### src/rtl/card_pkg.sv
// card_pkg: shared deck constants, the card record and dealer states
// for the card dealer and any display logic that decodes card indices.
package card_pkg;

  localparam logic [5:0] NUM_CARDS      = 6'd52;
  localparam logic [5:0] CARDS_PER_SUIT = 6'd13;
  localparam logic [5:0] LAST_INDEX     = 6'd51;

  typedef struct packed {
    logic [3:0] rank;
    logic [1:0] suit;
    logic [4:0] points;
  } card_t;

  typedef enum logic [1:0] {
    IDLE    = 2'd0,
    PROBE   = 2'd1,
    PRESENT = 2'd2
  } dealer_state_t;

  // Blackjack value: ace is configurable, face cards count ten.
  function automatic logic [4:0] rank_points(input logic [3:0] rank,
                                             input logic [4:0] ace_points);
    if (rank == 4'd1)
      return ace_points;
    else if (rank <= 4'd10)
      return {1'b0, rank};
    else
      return 5'd10;
  endfunction

  // Folds a 6-bit random sample (0..63) onto the 0..51 slot range.
  function automatic logic [5:0] fold_index(input logic [5:0] r);
    return (r >= NUM_CARDS) ? (r - NUM_CARDS) : r;
  endfunction

  function automatic logic [5:0] next_index(input logic [5:0] idx);
    return (idx == LAST_INDEX) ? 6'd0 : (idx + 6'd1);
  endfunction

endpackage

### src/rtl/card_dealer_if.sv
// card_dealer_if: deal request / card presentation bundle between the dealer
// and the game FSM. o_probe_cycles exists only with DEALER_PROBE_COUNT_EN.
interface card_dealer_if #(
  parameter int RAND_WIDTH = 16
);

  logic [RAND_WIDTH-1:0] i_rand;
  logic                  i_deal_req;
  logic                  i_shuffle;
  logic                  i_ready;
  logic                  o_card_valid;
  logic [3:0]            o_card_rank;
  logic [1:0]            o_card_suit;
  logic [4:0]            o_card_points;
  logic [5:0]            o_cards_left;
  logic                  o_deck_empty;
  logic                  o_busy;
`ifdef DEALER_PROBE_COUNT_EN
  logic [5:0]            o_probe_cycles;
`endif

  modport master (
    input  i_rand,
    input  i_deal_req,
    input  i_shuffle,
    input  i_ready,
    output o_card_valid,
    output o_card_rank,
    output o_card_suit,
    output o_card_points,
    output o_cards_left,
    output o_deck_empty,
    output o_busy
`ifdef DEALER_PROBE_COUNT_EN
    , output o_probe_cycles
`endif
  );

  modport slave (
    output i_rand,
    output i_deal_req,
    output i_shuffle,
    output i_ready,
    input  o_card_valid,
    input  o_card_rank,
    input  o_card_suit,
    input  o_card_points,
    input  o_cards_left,
    input  o_deck_empty,
    input  o_busy
`ifdef DEALER_PROBE_COUNT_EN
    , input o_probe_cycles
`endif
  );

endinterface

### src/rtl/card_decode.sv
// card_decode: maps a deck slot index (0..51) to rank, suit and point value.
// Purely combinational so display logic can reuse it.
module card_decode
  import card_pkg::*;
#(
  parameter logic [4:0] ACE_POINTS = 5'd1
) (
  input  logic [5:0] idx,
  output card_t      card
);

  logic [1:0] suit;
  logic [3:0] offset;
  logic [3:0] rank;

  // Only the low nibble of idx - suit*13 matters since the remainder is < 13.
  always_comb begin
    suit   = 2'd0;
    offset = 4'd0;
    if (idx < CARDS_PER_SUIT) begin
      suit   = 2'd0;
      offset = idx[3:0];
    end else if (idx < 6'd26) begin
      suit   = 2'd1;
      offset = idx[3:0] - 4'd13;
    end else if (idx < 6'd39) begin
      suit   = 2'd2;
      offset = idx[3:0] - 4'd10;
    end else begin
      suit   = 2'd3;
      offset = idx[3:0] - 4'd7;
    end
    rank = offset + 4'd1;
  end

  always_comb begin
    card        = '0;
    card.rank   = rank;
    card.suit   = suit;
    card.points = rank_points(rank, ACE_POINTS);
  end

endmodule

### src/rtl/card_dealer.sv
// card_dealer: deals cards without replacement, resolving collisions by linear
// probing one slot per cycle. Define DEALER_PROBE_COUNT_EN for o_probe_cycles.
module card_dealer
  import card_pkg::*;
#(
  parameter int         RAND_WIDTH = 16,
  parameter logic [4:0] ACE_POINTS = 5'd1
) (
  input logic           i_clk,
  input logic           i_reset,
  card_dealer_if.master bus
);

  localparam logic [1:0] S_IDLE    = IDLE;
  localparam logic [1:0] S_PROBE   = PROBE;
  localparam logic [1:0] S_PRESENT = PRESENT;

  logic [1:0]  state;
  logic [51:0] dealt_mask;
  logic [5:0]  cards_left;
  logic [5:0]  probe_idx;
  logic [5:0]  skip_cnt;
  card_t       card_q;
  card_t       card_next;
  logic        card_valid;
`ifdef DEALER_PROBE_COUNT_EN
  logic [5:0]  probe_cycles;
`endif

  // Only the low six bits of the counter feed the slot choice.
  logic unused_rand;
  assign unused_rand = ^bus.i_rand[RAND_WIDTH-1:6];

  card_decode #(
    .ACE_POINTS (ACE_POINTS)
  ) u_decode (
    .idx  (probe_idx),
    .card (card_next)
  );

  // Shuffle outranks everything except reset; it drops any in-flight deal
  // but leaves the card field registers holding the last card.
  always_ff @(posedge i_clk or posedge i_reset) begin
    if (i_reset) begin
      state        <= S_IDLE;
      dealt_mask   <= '0;
      cards_left   <= NUM_CARDS;
      probe_idx    <= '0;
      skip_cnt     <= '0;
      card_q       <= '0;
      card_valid   <= 1'b0;
`ifdef DEALER_PROBE_COUNT_EN
      probe_cycles <= '0;
`endif
    end else if (bus.i_shuffle) begin
      state        <= S_IDLE;
      dealt_mask   <= '0;
      cards_left   <= NUM_CARDS;
      skip_cnt     <= '0;
      card_valid   <= 1'b0;
`ifdef DEALER_PROBE_COUNT_EN
      probe_cycles <= '0;
`endif
    end else begin
      case (state)
        S_IDLE: begin
          if (bus.i_deal_req && (cards_left != 6'd0)) begin
            probe_idx <= fold_index(bus.i_rand[5:0]);
            skip_cnt  <= '0;
            state     <= S_PROBE;
          end
        end
        S_PROBE: begin
          // Entered only with a free slot somewhere, so this always ends.
          if (!dealt_mask[probe_idx]) begin
            dealt_mask[probe_idx] <= 1'b1;
            cards_left            <= cards_left - 6'd1;
            card_q                <= card_next;
            card_valid            <= 1'b1;
            state                 <= S_PRESENT;
`ifdef DEALER_PROBE_COUNT_EN
            probe_cycles          <= skip_cnt;
`endif
          end else begin
            probe_idx <= next_index(probe_idx);
            skip_cnt  <= skip_cnt + 6'd1;
          end
        end
        S_PRESENT: begin
          if (bus.i_ready) begin
            card_valid <= 1'b0;
            state      <= S_IDLE;
          end
        end
        default: begin
          card_valid <= 1'b0;
          state      <= S_IDLE;
        end
      endcase
    end
  end

  assign bus.o_card_valid  = card_valid;
  assign bus.o_card_rank   = card_q.rank;
  assign bus.o_card_suit   = card_q.suit;
  assign bus.o_card_points = card_q.points;
  assign bus.o_cards_left  = cards_left;
  assign bus.o_deck_empty  = (cards_left == 6'd0);
  assign bus.o_busy        = (state != S_IDLE);
`ifdef DEALER_PROBE_COUNT_EN
  assign bus.o_probe_cycles = probe_cycles;
`endif

endmodule

### src/flat_wrapper.sv
// flat-port wrapper written by rule: the top's interface ports become plain ports
module card_dealer_flat import card_pkg::*;
#(
  parameter int         RAND_WIDTH = 16,
  parameter logic [4:0] ACE_POINTS = 5'd1
)
  (i_clk, i_reset, bus_i_rand, bus_i_deal_req, bus_i_shuffle, bus_i_ready, bus_o_card_valid, bus_o_card_rank, bus_o_card_suit, bus_o_card_points, bus_o_cards_left, bus_o_deck_empty, bus_o_busy);
  card_dealer_if #(.RAND_WIDTH(RAND_WIDTH)) bus_i ();
  input logic i_clk;
  input logic i_reset;
  input wire logic [$bits(bus_i.i_rand)-1:0] bus_i_rand;
  input wire logic [$bits(bus_i.i_deal_req)-1:0] bus_i_deal_req;
  input wire logic [$bits(bus_i.i_shuffle)-1:0] bus_i_shuffle;
  input wire logic [$bits(bus_i.i_ready)-1:0] bus_i_ready;
  output wire logic [$bits(bus_i.o_card_valid)-1:0] bus_o_card_valid;
  output wire logic [$bits(bus_i.o_card_rank)-1:0] bus_o_card_rank;
  output wire logic [$bits(bus_i.o_card_suit)-1:0] bus_o_card_suit;
  output wire logic [$bits(bus_i.o_card_points)-1:0] bus_o_card_points;
  output wire logic [$bits(bus_i.o_cards_left)-1:0] bus_o_cards_left;
  output wire logic [$bits(bus_i.o_deck_empty)-1:0] bus_o_deck_empty;
  output wire logic [$bits(bus_i.o_busy)-1:0] bus_o_busy;
  assign bus_i.i_rand = bus_i_rand;
  assign bus_i.i_deal_req = bus_i_deal_req;
  assign bus_i.i_shuffle = bus_i_shuffle;
  assign bus_i.i_ready = bus_i_ready;
  assign bus_o_card_valid = bus_i.o_card_valid;
  assign bus_o_card_rank = bus_i.o_card_rank;
  assign bus_o_card_suit = bus_i.o_card_suit;
  assign bus_o_card_points = bus_i.o_card_points;
  assign bus_o_cards_left = bus_i.o_cards_left;
  assign bus_o_deck_empty = bus_i.o_deck_empty;
  assign bus_o_busy = bus_i.o_busy;
  card_dealer #(.RAND_WIDTH(RAND_WIDTH), .ACE_POINTS(ACE_POINTS)) u_core (.i_clk(i_clk), .i_reset(i_reset), .bus(bus_i));
endmodule
### config.mk
export PLATFORM = asap7
export DESIGN_NAME = card_dealer_flat
export DESIGN_NICKNAME = d
export VERILOG_FILES = /design/src/rtl/card_pkg.sv /design/src/rtl/card_dealer_if.sv /design/src/rtl/card_decode.sv /design/src/rtl/card_dealer.sv /design/src/flat_wrapper.sv
export SDC_FILE = /design/constraint.sdc
export NUM_CORES = 1
export LEC_CHECK = 0
export BUFFER_PORTS_ARGS = -buffer_cell BUFx4_ASAP7_75t_R
export CAP_MARGIN = 5
export CORE_ASPECT_RATIO = 0.5
export CORE_MARGIN = 3
export CORE_UTILIZATION = 30
export CORNER = TC
export DETAILED_ROUTE_END_ITERATION = 12
export PLACE_DENSITY = 0.54
export SYNTH_ARGS = -nofsm -noshare
export SYNTH_HDL_FRONTEND = slang
export SYNTH_SLANG_ARGS = --single-unit
export TNS_END_PERCENT = 5
### constraint.sdc
# times in ps, capacitances in fF
create_clock -name i_clk -period 960 [get_ports i_clk]
set_input_delay 48 -clock i_clk [delete_from_list [all_inputs] [get_ports i_clk]]
set_output_delay 48 -clock i_clk [all_outputs]
set_load 2 [all_outputs]
==> reports/summary.log, run 1 <==
[timing] Max Clock Freq 1670 MHz
[timing] unrepaired setup endpoints after global routing no
[global_routing] number of global-route vias before repair 4,609
[detailed_routing] via count 5,336
[power_and_ir_drop] switching portion of total power 47.5%
[final_layout] # nets final 631
[logic_synthesis] number of instances in the synthesized netlist 536
[worst_setup_path] Arr. time, crit path 643 ps
[timing] sum of negative setup slack 0 ps
[die] floorplan die height 16.9 um
[timing] final cycle utilization of the critical path 62.5%
[power_and_ir_drop] sum of internal, switching and leakage power 0.469 mW
[logic_synthesis] most used standard cell by instance count after synthesis DFFASRHQNx1_ASAP7_75t_R
[detailed_routing] via count normalized by instance count 7.70
[place] pre-CTS setup slack 376 ps
[logic_synthesis] leading register cell type out of synthesis DFFASRHQNx1_ASAP7_75t_R
[logic_synthesis] mean area per synthesized cell 0.133 um2
[place] cell count after placement 677
[detailed_routing] wire length per cell 2.46 um
[detailed_routing] residual antenna-violating net count after detailed routing 0
[cts] total of cells resized after clock tree synthesis 0
[timing] Final WS setup 360 ps
[place] Detailed Place HPWL 1090 um
[power_and_ir_drop] register share of total power 20.8%
[detailed_routing] DR iter-0 viols 148
[worst_setup_path] critical path, cell by cell BUFx3 -> INVx2 -> AO21x1 -> OA211x2 -> OR3x1 -> AO22x2 -> OAI21x1 -> BUFx3 -> OR3x1 -> AOI21x1
[cts] number of buffers between clock root and the deepest sink 2
[final_layout] filler cell count 1,152
[cts] clock sink total 76
[detailed_routing] Total Wirelength 1700 um
[logic_synthesis] count of cell types in the netlist 35
[worst_setup_path] largest incremental delay on the critical path 82 ps
[cts] Post-CTS Setup Bufs 0
[logic_synthesis] largest cells by area after synthesis DFFASRHQNx1_ASAP7_75t_R 40%, AOI21x1_ASAP7_75t_R 9.3%, OR3x1_ASAP7_75t_R 9.2%
[logic_synthesis] async set-or-reset flop fraction in the synthesized netlist 100%
[timing] fin. max-slew vios 0
[worst_setup_path] kind of critical path reg -> reg
[die] Horiz. Die Dim 27.8 um
[global_routing] largest net degree at the start of global routing 67
[power_and_ir_drop] ratio of total power to cell area 5920 nW/um2
[cts] # H-tree levels 3
[die] effective utilization at floorplan 31.2%
[cts] clock root buffer master BUFx8_ASAP7_75t_R
[final_layout] synth-to-layout area growth 10.9%
[power_and_ir_drop] Clk network pwr share 16.8%
[logic_synthesis] leading post-synthesis cells by instance count 76 x DFFASRHQNx1_ASAP7_75t_R, 75 x OR3x1_ASAP7_75t_R, 57 x AOI21x1_ASAP7_75t_R
[power_and_ir_drop] standby leakage power 53.6 nW
[final_layout] Layout Cells excl Fill 693
[detailed_routing] M3 wire length 835 um
[timing] final critical path time including I/O delays and setup 600 ps
[worst_setup_path] reg-to-reg setup timing slack 360 ps
[cts] clock transition at the registers of the reported paths 18 ps
[logic_synthesis] library cell with the largest summed area after synthesis DFFASRHQNx1_ASAP7_75t_R
[global_routing] Tot GR Track Use 4.30%
[job] max-cap violation count 0
[worst_setup_path] cell with the biggest individual delay on the critical path BUFx3_ASAP7_75t_R
[power_and_ir_drop] internal power 0.246 mW
[power_and_ir_drop] Psw 0.223 mW
[worst_setup_path] maximum fanout encountered on the critical timing path 66
[cts] number of CTS-inserted buffers 9
[die] number of I/O pins 41
[logic_synthesis] post-synth top area share 40.3%
[final_layout] number of antenna diodes 0
[timing] number of setup violations in the final report 0
[run_status] status completed
[logic_synthesis] number of flip-flops and latches in the synthesized netlist 76
[min_path] class of the worst hold path in -> reg
[cts] CTS tree done
[worst_setup_path] Critical Path Sink Type flop
[die] core region area 229 um2
[cts] later-pin clock latency in the skew report 56 ps
[die] number of placement rows 39
[global_routing] first-pass GRT wire length 2600 um
[timing] Tightest Pin Transition 313 ps
[timing] clock skew 3.76 ps
[global_routing] residual overflow from global routing 0
[power_and_ir_drop] combinational share of power 62.4%
[timing] Relative slew margins 2.31%
[detailed_routing] DRC violations left 0
[detailed_routing] M4 wire length 99 um
[cts] number of hold buffers added after cts 0
[worst_setup_path] data required time at the worst endpoint 1003 ps
[detailed_routing] M2 Routed Length 726 um
[final_layout] share of cells above drive strength 1 23.4%
[place] port bufs 29
[timing] count of endpoints failing hold in the final timing report 0
[logic_synthesis] proportion of synthesized chip area in sequential cells 40.3%
[logic_synthesis] summed instance area of the synthesized netlist 71.5 um2
[die] die area 471 um2
[power_and_ir_drop] worst supply voltage drop on vdd 0.00265 V
[place] weighted congestion at the end of routability-driven global placement 0.532
[worst_setup_path] type of element launching the critical path flop
[logic_synthesis] YS warnings 1
[detailed_routing] number of detailed-routing iterations run before antenna repair 4
-- cell type report --
type | count | area, um2 | share of cell area, %
clock inverter | 6 | 0.569 | 0.718
sequential | 76 | 28.8 | 36.4
tie | 77 | 3.37 | 4.25
inverter | 52 | 2.35 | 2.96
clock buffer | 10 | 1.78 | 2.24
multi-input combinational | 359 | 36.6 | 46.2
tap | 78 | 2.27 | 2.87
timing repair buffer | 35 | 3.48 | 4.40
-- critical path: cells and delay by family, from the launching register on --
family | cells | cell delay, ps
AO/OA/AOI/OAI | 5 | 177
flip-flops | 1 | 55
buffers and inverters | 3 | 241
AND/OR/NAND/NOR | 2 | 63
-- flip-flops by register name (all words and copies together) (netlist names) --
name and count:
u_core.bus.o_card_rank 4, u_core.bus.o_card_valid 1, u_core.bus.o_card_suit 2, u_core.dealt_mask 52, u_core.bus.o_card_points 3, u_core.state 2
u_core.probe_idx 6, u_core.bus.o_cards_left 6
-- power by group through the flow --
stage / combinational (mW) / sequential, mW / clock [mW]
3_3_place_gp: 0.292 / 0.0990 / 0
6_report: 0.293 / 0.0974 / 0.0790
5_1_grt: 0.308 / 0.0985 / 0.0838
2_1_floorplan: 0.262 / 0.0923 / 0
3_5_place_dp: 0.293 / 0.0992 / 0
4_1_cts: 0.294 / 0.0975 / 0.0806
-- cells by family after synthesis --
logic type / share of synthesized area [%]
other cells: 0.122
compound gates: 29.7
flops: 40.3
xor+xnor: 0.449
simple gates: 21.1
buf+inv: 8.34
-- layer usage --
| metal | vias up | global-route usage [%] |
|---|---|---|
| M2 | 3125 | 10.4 |
| M1 | 1942 | - |
| M7 | - | 0 |
| M3 | 224 | 8.32 |
| M4 | 43 | 1.05 |
| M6 | 0 | 0 |
| M5 | 2 | 1.07 |
-- cell usage in the layout (no fill, tap or decap), types with 3 or more instances in the layout --
master                   Yosys  layout
DFFASRHQNx1_ASAP7_75t_R     76      76
TIEHIx1_ASAP7_75t_R          1      76
OR3x1_ASAP7_75t_R           75      75
AOI21x1_ASAP7_75t_R         57      57
INVx1_ASAP7_75t_R           48      47
AO21x1_ASAP7_75t_R          39      39
NAND2x1_ASAP7_75t_R         35      35
BUFx4_ASAP7_75t_R            0      29
OA211x2_ASAP7_75t_R         25      25
OA21x2_ASAP7_75t_R          23      23
AND2x2_ASAP7_75t_R          20      20
OAI21x1_ASAP7_75t_R         13      13
OR2x2_ASAP7_75t_R           11      11
NOR2x1_ASAP7_75t_R           9       9
BUFx8_ASAP7_75t_R            0       9
AND3x1_ASAP7_75t_R           7       7
AO32x1_ASAP7_75t_R           7       7
BUFx3_ASAP7_75t_R            9       6
INVx2_ASAP7_75t_R            4       5
AND4x1_ASAP7_75t_R           5       5
AO22x1_ASAP7_75t_R           5       5
AOI211x1_ASAP7_75t_R         4       4
OR4x1_ASAP7_75t_R            4       4
OAI22x1_ASAP7_75t_R          4       4
AO221x1_ASAP7_75t_R          3       3
INVx5_ASAP7_75t_R            0       3
-- through the flow --
stage | hold WS (ps) | utilization, % | instance area, um2
floorplan | 54.7 | - | 74.8
global placement | 56.8 | 33.6 | 76.9
detailed placement | 56.9 | 33.6 | 76.9
CTS | 20.6 | 34.6 | 79.2
global route | 20.1 | 34.6 | 79.2
finish | 22.4 | 34.6 | 79.2
-- worst paths after layout --
path / from / endpoint / cells past startpoint
setup / recovery: u_core.probe_idx[1] / u_core.dealt_mask[23] / 10
min in group asynchronous: i_reset / u_core.dealt_mask[28] / 2
setup reg to reg: u_core.probe_idx[1] / u_core.dealt_mask[23] / 10
hold / removal: bus_i_ready / u_core.state[1] / 3
hold reg to reg: u_core.bus.o_card_rank[1] / u_core.bus.o_card_rank[1] / 1
max in group asynchronous: i_reset / u_core.bus.o_cards_left[2] / 3
No activity file was read; power rests on OpenSTA's default activity.
==> run 2: changes to the inputs <==
==> constraint.sdc (replaced) <==
# times in ps, capacitances in fF
create_clock -name i_clk -period 610 [get_ports i_clk]
set_input_delay 30.5 -clock i_clk [delete_from_list [all_inputs] [get_ports i_clk]]
set_output_delay 30.5 -clock i_clk [all_outputs]
set_load 2 [all_outputs]
==> run 2 against run 1 <==
Against the previous run:
- worst setup slack got worse by 310 ps
- core utilization is 0.59 points higher
- cell count grew 1.3%
- combinational power increased by 62%
- die area unchanged
- maximum frequency is 7.3% higher
- non-clock buffer count increased by 9
- sequential share of layout area fell by 0.61 points
- clock skew grew 0.56 ps
- total power is 58% higher
- via count hardly changed
- first-iteration DRC count is 10% lower
==> reports/summary.log, run 2 (synthesis results as in run 1) <==
[place] port bufs 29
[timing] hold_ws 4.85 ps
[place] cell count after placement 685
[detailed_routing] residual antenna-violating net count after detailed routing 0
[min_path] class of the worst hold path in -> reg
[cts] number of buffers between clock root and the deepest sink 2
[detailed_routing] via count normalized by instance count 7.60
[final_layout] commonest cells after routing, fill and taps aside 76 x DFFASRHQNx1_ASAP7_75t_R, 76 x TIEHIx1_ASAP7_75t_R, 75 x OR3x1_ASAP7_75t_R
[global_routing] first-pass GRT wire length 2670 um
[final_layout] synth-to-layout area growth 12.8%
[detailed_routing] M4 wire length 123 um
[final_layout] # nets final 640
[worst_setup_path] endpoint of the most critical register-to-register path u_core.dealt_mask[28]
[detailed_routing] M3 wire length 856 um
[global_routing] largest net degree at the start of global routing 62
[timing] unrepaired setup endpoints after global routing no
[job] max-cap violation count 0
[timing] number of setup violations in the final report 0
[worst_setup_path] type of element launching the critical path flop
[die] number of placement rows 39
[detailed_routing] via count 5,335
[global_routing] Tot GR Track Use 4.41%
[power_and_ir_drop] sum of internal, switching and leakage power 0.743 mW
[worst_setup_path] maximum fanout encountered on the critical timing path 52
[timing] fin. max-slew vios 0
[timing] clock skew 4.33 ps
[power_and_ir_drop] standby leakage power 55.3 nW
[final_layout] Layout Cells excl Fill 702
[die] floorplan die height 16.9 um
[global_routing] residual overflow from global routing 0
[detailed_routing] highest metal layer used by the detailed router M5
[final_layout] register bank with the most flops u_core.dealt_mask
[cts] # H-tree levels 3
[final_layout] final instance area 80.6 um2
[place] placed instance area 77.7 um2
[worst_setup_path] Arr. time, crit path 594 ps
[cts] Post-CTS Setup Bufs 0
[timing] Final WS setup 50.4 ps
[power_and_ir_drop] worst supply voltage drop on vdd 0.00393 V
[timing] Tightest Pin Transition 168 ps
[cts] clock sink total 76
[final_layout] share of cells above drive strength 1 24.5%
[cts] later-pin clock latency in the skew report 56 ps
[die] die area 471 um2
[final_layout] max reg flops 52
[cts] total of cells resized after clock tree synthesis 0
[worst_setup_path] kind of critical path reg -> reg
[timing] final cycle utilization of the critical path 91.7%
[detailed_routing] M2 Routed Length 707 um
[die] Horiz. Die Dim 27.8 um
[detailed_routing] DRC violations left 0
[cts] number of CTS-inserted buffers 9
[power_and_ir_drop] ratio of total power to cell area 9220 nW/um2
[global_routing] number of global-route vias before repair 4,862
[timing] Relative slew margins 47.4%
[final_layout] number of antenna diodes 0
[worst_setup_path] reg-to-reg setup timing slack 50 ps
[final_layout] final standard cell utilization of the core 35.2%
[min_path] count of cells along the worst hold path 3
[timing] Max Clock Freq 1790 MHz
[timing] count of endpoints failing hold in the final timing report 0
[detailed_routing] Total Wirelength 1730 um
[min_path] endpoint of the worst hold path u_core.state[1]
[die] core region area 229 um2
[detailed_routing] wire length per cell 2.46 um
[detailed_routing] DR iter-0 viols 133
[cts] clock transition at the registers of the reported paths 18 ps
[cts] clock root buffer master BUFx8_ASAP7_75t_R
[run_status] status completed
[cts] CTS tree done
[cts] number of hold buffers added after cts 0
[timing] final critical path time including I/O delays and setup 560 ps
[worst_setup_path] length in cells of the worst reg-to-reg path 9
[min_path] critical hold path startpoint bus_i_ready
[place] pre-CTS setup slack 91.4 ps
[detailed_routing] number of detailed-routing iterations run before antenna repair 4
[worst_setup_path] Critical Path Sink Type flop
[worst_setup_path] data required time at the worst endpoint 644 ps
[timing] sum of negative setup slack 0 ps
[place] weighted congestion at the end of routability-driven global placement 0.535
[worst_setup_path] launching point of the worst reg2reg path u_core.probe_idx[0]
[die] effective utilization at floorplan 31.2%
[die] number of I/O pins 41
[place] Detailed Place HPWL 1140 um
-- run 2: worst max path at each step --
stage | startpoint | endpoint | slack [ps] | cells after the start
5_1_grt | u_core.probe_idx[0] | u_core.dealt_mask[21] | 59 | 9
2_1_floorplan | u_core.probe_idx[1] | u_core.dealt_mask[16] | 241 | 10
4_1_cts | u_core.probe_idx[0] | u_core.dealt_mask[4] | 82 | 9
6_report | u_core.probe_idx[0] | u_core.dealt_mask[28] | 50 | 9
3_3_place_gp | u_core.probe_idx[0] | u_core.dealt_mask[34] | 93 | 9
3_5_place_dp | u_core.probe_idx[0] | u_core.dealt_mask[32] | 91 | 9
-- run 2: power by group --
part	internal (mW)	switching, mW
Combinational	0.204	0.271
Sequential	0.128	0.0210
Clock	0.0575	0.0619
-- run 2: routing by layer --
metal  global-route usage (%)  up-vias
M2                       10.4     3086
M3                       8.79      248
M1                          -     1960
M6                          0        0
M7                          0        -
M5                       1.07        0
M4                       1.08       41
-- run 2: worst max-delay path, stage by stage, from the launching register on --
cell,delay (ps)
DFFASRHQNx1_ASAP7_75t_R,113
INVx2_ASAP7_75t_R,67
OA211x2_ASAP7_75t_R,70
OAI21x1_ASAP7_75t_R,14
AND4x1_ASAP7_75t_R,33
AO22x2_ASAP7_75t_R,30
OAI21x1_ASAP7_75t_R,46
BUFx6f_ASAP7_75t_R,47
OR3x1_ASAP7_75t_R,52
AOI21x1_ASAP7_75t_R,13
-- run 2: area by class of cell --
| cell class | count | area, um2 |
|---|---|---|
| Fill cell | 1119 | 149 |
| Clock inverter | 6 | 0.787 |
| Multi-Input combinational cell | 359 | 36.6 |
| Tap cell | 78 | 2.27 |
| Sequential cell | 76 | 28.8 |
| Tie cell | 77 | 3.37 |
| Clock buffer | 10 | 1.65 |
| Inverter | 52 | 2.35 |
| Timing Repair Buffer | 44 | 4.74 |
==> run 3: changes to the inputs <==
--- a/config.mk
+++ b/config.mk
@@ -13,6 +13,7 @@
 export CORNER = TC
 export DETAILED_ROUTE_END_ITERATION = 12
 export PLACE_DENSITY = 0.54
+export RECOVER_POWER = 50
 export SYNTH_ARGS = -nofsm -noshare
 export SYNTH_HDL_FRONTEND = slang
 export SYNTH_SLANG_ARGS = --single-unit
==> run 3 against run 2 <==
Against the previous run:
- the run now ends with max-slew violations unresolved
- die area stayed put
- worst setup slack lost 0.067 ps
- final area hardly changed
- clock power about the same
- sequential power barely moved
- total power about the same
- core utilization about the same
- critical endpoint unchanged
- largest power group unchanged
==> reports/summary.log, run 3 (synthesis results as in run 1) <==
[run_status] violations in the final reports max-slew violations
[timing] clock skew 4.33 ps
[cts] later-pin clock latency in the skew report 56 ps
[worst_setup_path] Arr. time, crit path 594 ps
[timing] count of endpoints failing hold in the final timing report 0
[timing] Tightest Pin Transition 321 ps
[job] max-cap violation count 0
[min_path] count of cells along the worst hold path 3
[min_path] endpoint of the worst hold path u_core.state[1]
[cts] number of buffers between clock root and the deepest sink 2
[cts] clock transition at the registers of the reported paths 18 ps
[place] port bufs 29
[power_and_ir_drop] ratio of total power to cell area 9220 nW/um2
[place] placed instance area 77.7 um2
[power_and_ir_drop] worst supply voltage drop on vdd 0.00393 V
[final_layout] number of antenna diodes 0
[global_routing] Tot GR Track Use 4.41%
[run_status] status finished with violations
[cts] number of hold buffers added after cts 0
[timing] final critical path time including I/O delays and setup 560 ps
[min_path] critical hold path startpoint bus_i_ready
[worst_setup_path] data required time at the worst endpoint 644 ps
[timing] fin. max-slew vios 16
[detailed_routing] via count 5,342
[place] Detailed Place HPWL 1140 um
[final_layout] synth-to-layout area growth 12.7%
[global_routing] number of global-route vias before repair 4,862
[final_layout] # nets final 640
[detailed_routing] wire length per cell 2.46 um
[die] floorplan die height 16.9 um
[worst_setup_path] length in cells of the worst reg-to-reg path 9
[die] Horiz. Die Dim 27.8 um
[detailed_routing] Total Wirelength 1730 um
[die] number of placement rows 39
[die] effective utilization at floorplan 31.2%
[cts] clock root buffer master BUFx8_ASAP7_75t_R
[detailed_routing] DRC violations left 0
[worst_setup_path] type of element launching the critical path flop
[worst_setup_path] endpoint of the most critical register-to-register path u_core.dealt_mask[28]
[worst_setup_path] maximum fanout encountered on the critical timing path 52
[timing] sum of negative setup slack 0 ps
[cts] clock sink total 76
[global_routing] residual overflow from global routing 0
[die] core region area 229 um2
[detailed_routing] number of detailed-routing iterations run before antenna repair 4
[cts] # H-tree levels 3
[cts] total of cells resized after clock tree synthesis 0
[power_and_ir_drop] standby leakage power 55.2 nW
[timing] unrepaired setup endpoints after global routing no
[cts] CTS tree done
[cts] number of CTS-inserted buffers 9
[global_routing] largest net degree at the start of global routing 62
[min_path] class of the worst hold path in -> reg
[final_layout] max reg flops 52
[global_routing] first-pass GRT wire length 2670 um
[worst_setup_path] critical path launch point u_core.probe_idx[0]
[worst_setup_path] reg-to-reg setup timing slack 50 ps
[timing] Max Clock Freq 1790 MHz
[detailed_routing] DR iter-0 viols 133
[timing] Relative slew margins -0.296%
[timing] number of setup violations in the final report 0
[detailed_routing] via count normalized by instance count 7.61
[die] number of I/O pins 41
[timing] final cycle utilization of the critical path 91.8%
[final_layout] share of cells above drive strength 1 24.4%
[worst_setup_path] launching point of the worst reg2reg path u_core.probe_idx[0]
[final_layout] commonest cells after routing, fill and taps aside 76 x DFFASRHQNx1_ASAP7_75t_R, 76 x TIEHIx1_ASAP7_75t_R, 75 x OR3x1_ASAP7_75t_R
[detailed_routing] residual antenna-violating net count after detailed routing 0
[worst_setup_path] kind of critical path reg -> reg
[worst_setup_path] Critical Path Sink Type flop
[final_layout] final instance area 80.6 um2
[cts] Post-CTS Setup Bufs 0
[die] die area 471 um2
[place] weighted congestion at the end of routability-driven global placement 0.535
[final_layout] register bank with the most flops u_core.dealt_mask
run 3: cell count changes in the layout (fill, tap and decap cells not counted):
cell	change
INVx2_ASAP7_75t_R	-1
INVx1_ASAP7_75t_R	+1
BUFx2_ASAP7_75t_R	+1
BUFx3_ASAP7_75t_R	-1
run 3: per-stage QoR:
stage	utilization, %	hold slack (ps)	cells	power [mW]	worst slack (ps)
after global placement	33.9	56.8	685	0.625	92.8
after floorplan	-	40.4	611	0.557	241
after CTS	35.0	2.95	701	0.747	81.7
after detailed placement	33.9	57.2	685	0.627	91.4
final	35.2	4.85	702	0.743	50.3
after global routing	35.2	2.79	702	0.778	58.8
run 3: how the worst max path moves through the flow:
stage	endpoint	slack [ps]	cells after the start
global route	u_core.dealt_mask[21]	59	9
CTS	u_core.dealt_mask[4]	82	9
detailed placement	u_core.dealt_mask[32]	91	9
floorplan	u_core.dealt_mask[16]	241	10
global placement	u_core.dealt_mask[34]	93	9
finish	u_core.dealt_mask[28]	50	9
run 3: metal layers:
metal | GRT usage (%) | up-vias | wire length (um)
M1 | - | 1960 | -
M7 | 0 | - | 0
M4 | 1.08 | 41 | 122
M5 | 1.07 | 0 | 41
M3 | 8.79 | 248 | 856
M2 | 10.4 | 3093 | 708
M6 | 0 | 0 | 0
run 3: layout make-up:
type	instances	area, um2
Fill cell	1120	149
Multi-Input combinational cell	359	36.6
Sequential cell	76	28.8
Timing Repair Buffer	44	4.72
Tie cell	77	3.37
Inverter	52	2.33
Tap cell	78	2.27
Clock buffer	10	1.65
Clock inverter	6	0.787
run 3: worst max-delay path: stages, from the launching register on:
cell and delay [ps]:
DFFASRHQNx1_ASAP7_75t_R 114, INVx2_ASAP7_75t_R 67, OA211x2_ASAP7_75t_R 70, OAI21x1_ASAP7_75t_R 14, AND4x1_ASAP7_75t_R 33, AO22x2_ASAP7_75t_R 30, OAI21x1_ASAP7_75t_R 46, BUFx6f_ASAP7_75t_R 47
OR3x1_ASAP7_75t_R 52, AOI21x1_ASAP7_75t_R 13
run 3: power breakdown:
group	internal [mW]	total [mW]	switching, mW
clock network	0.0575	0.119	0.0620
logic	0.204	0.474	0.271
registers	0.128	0.150	0.0210
total	0.390	0.743	0.353
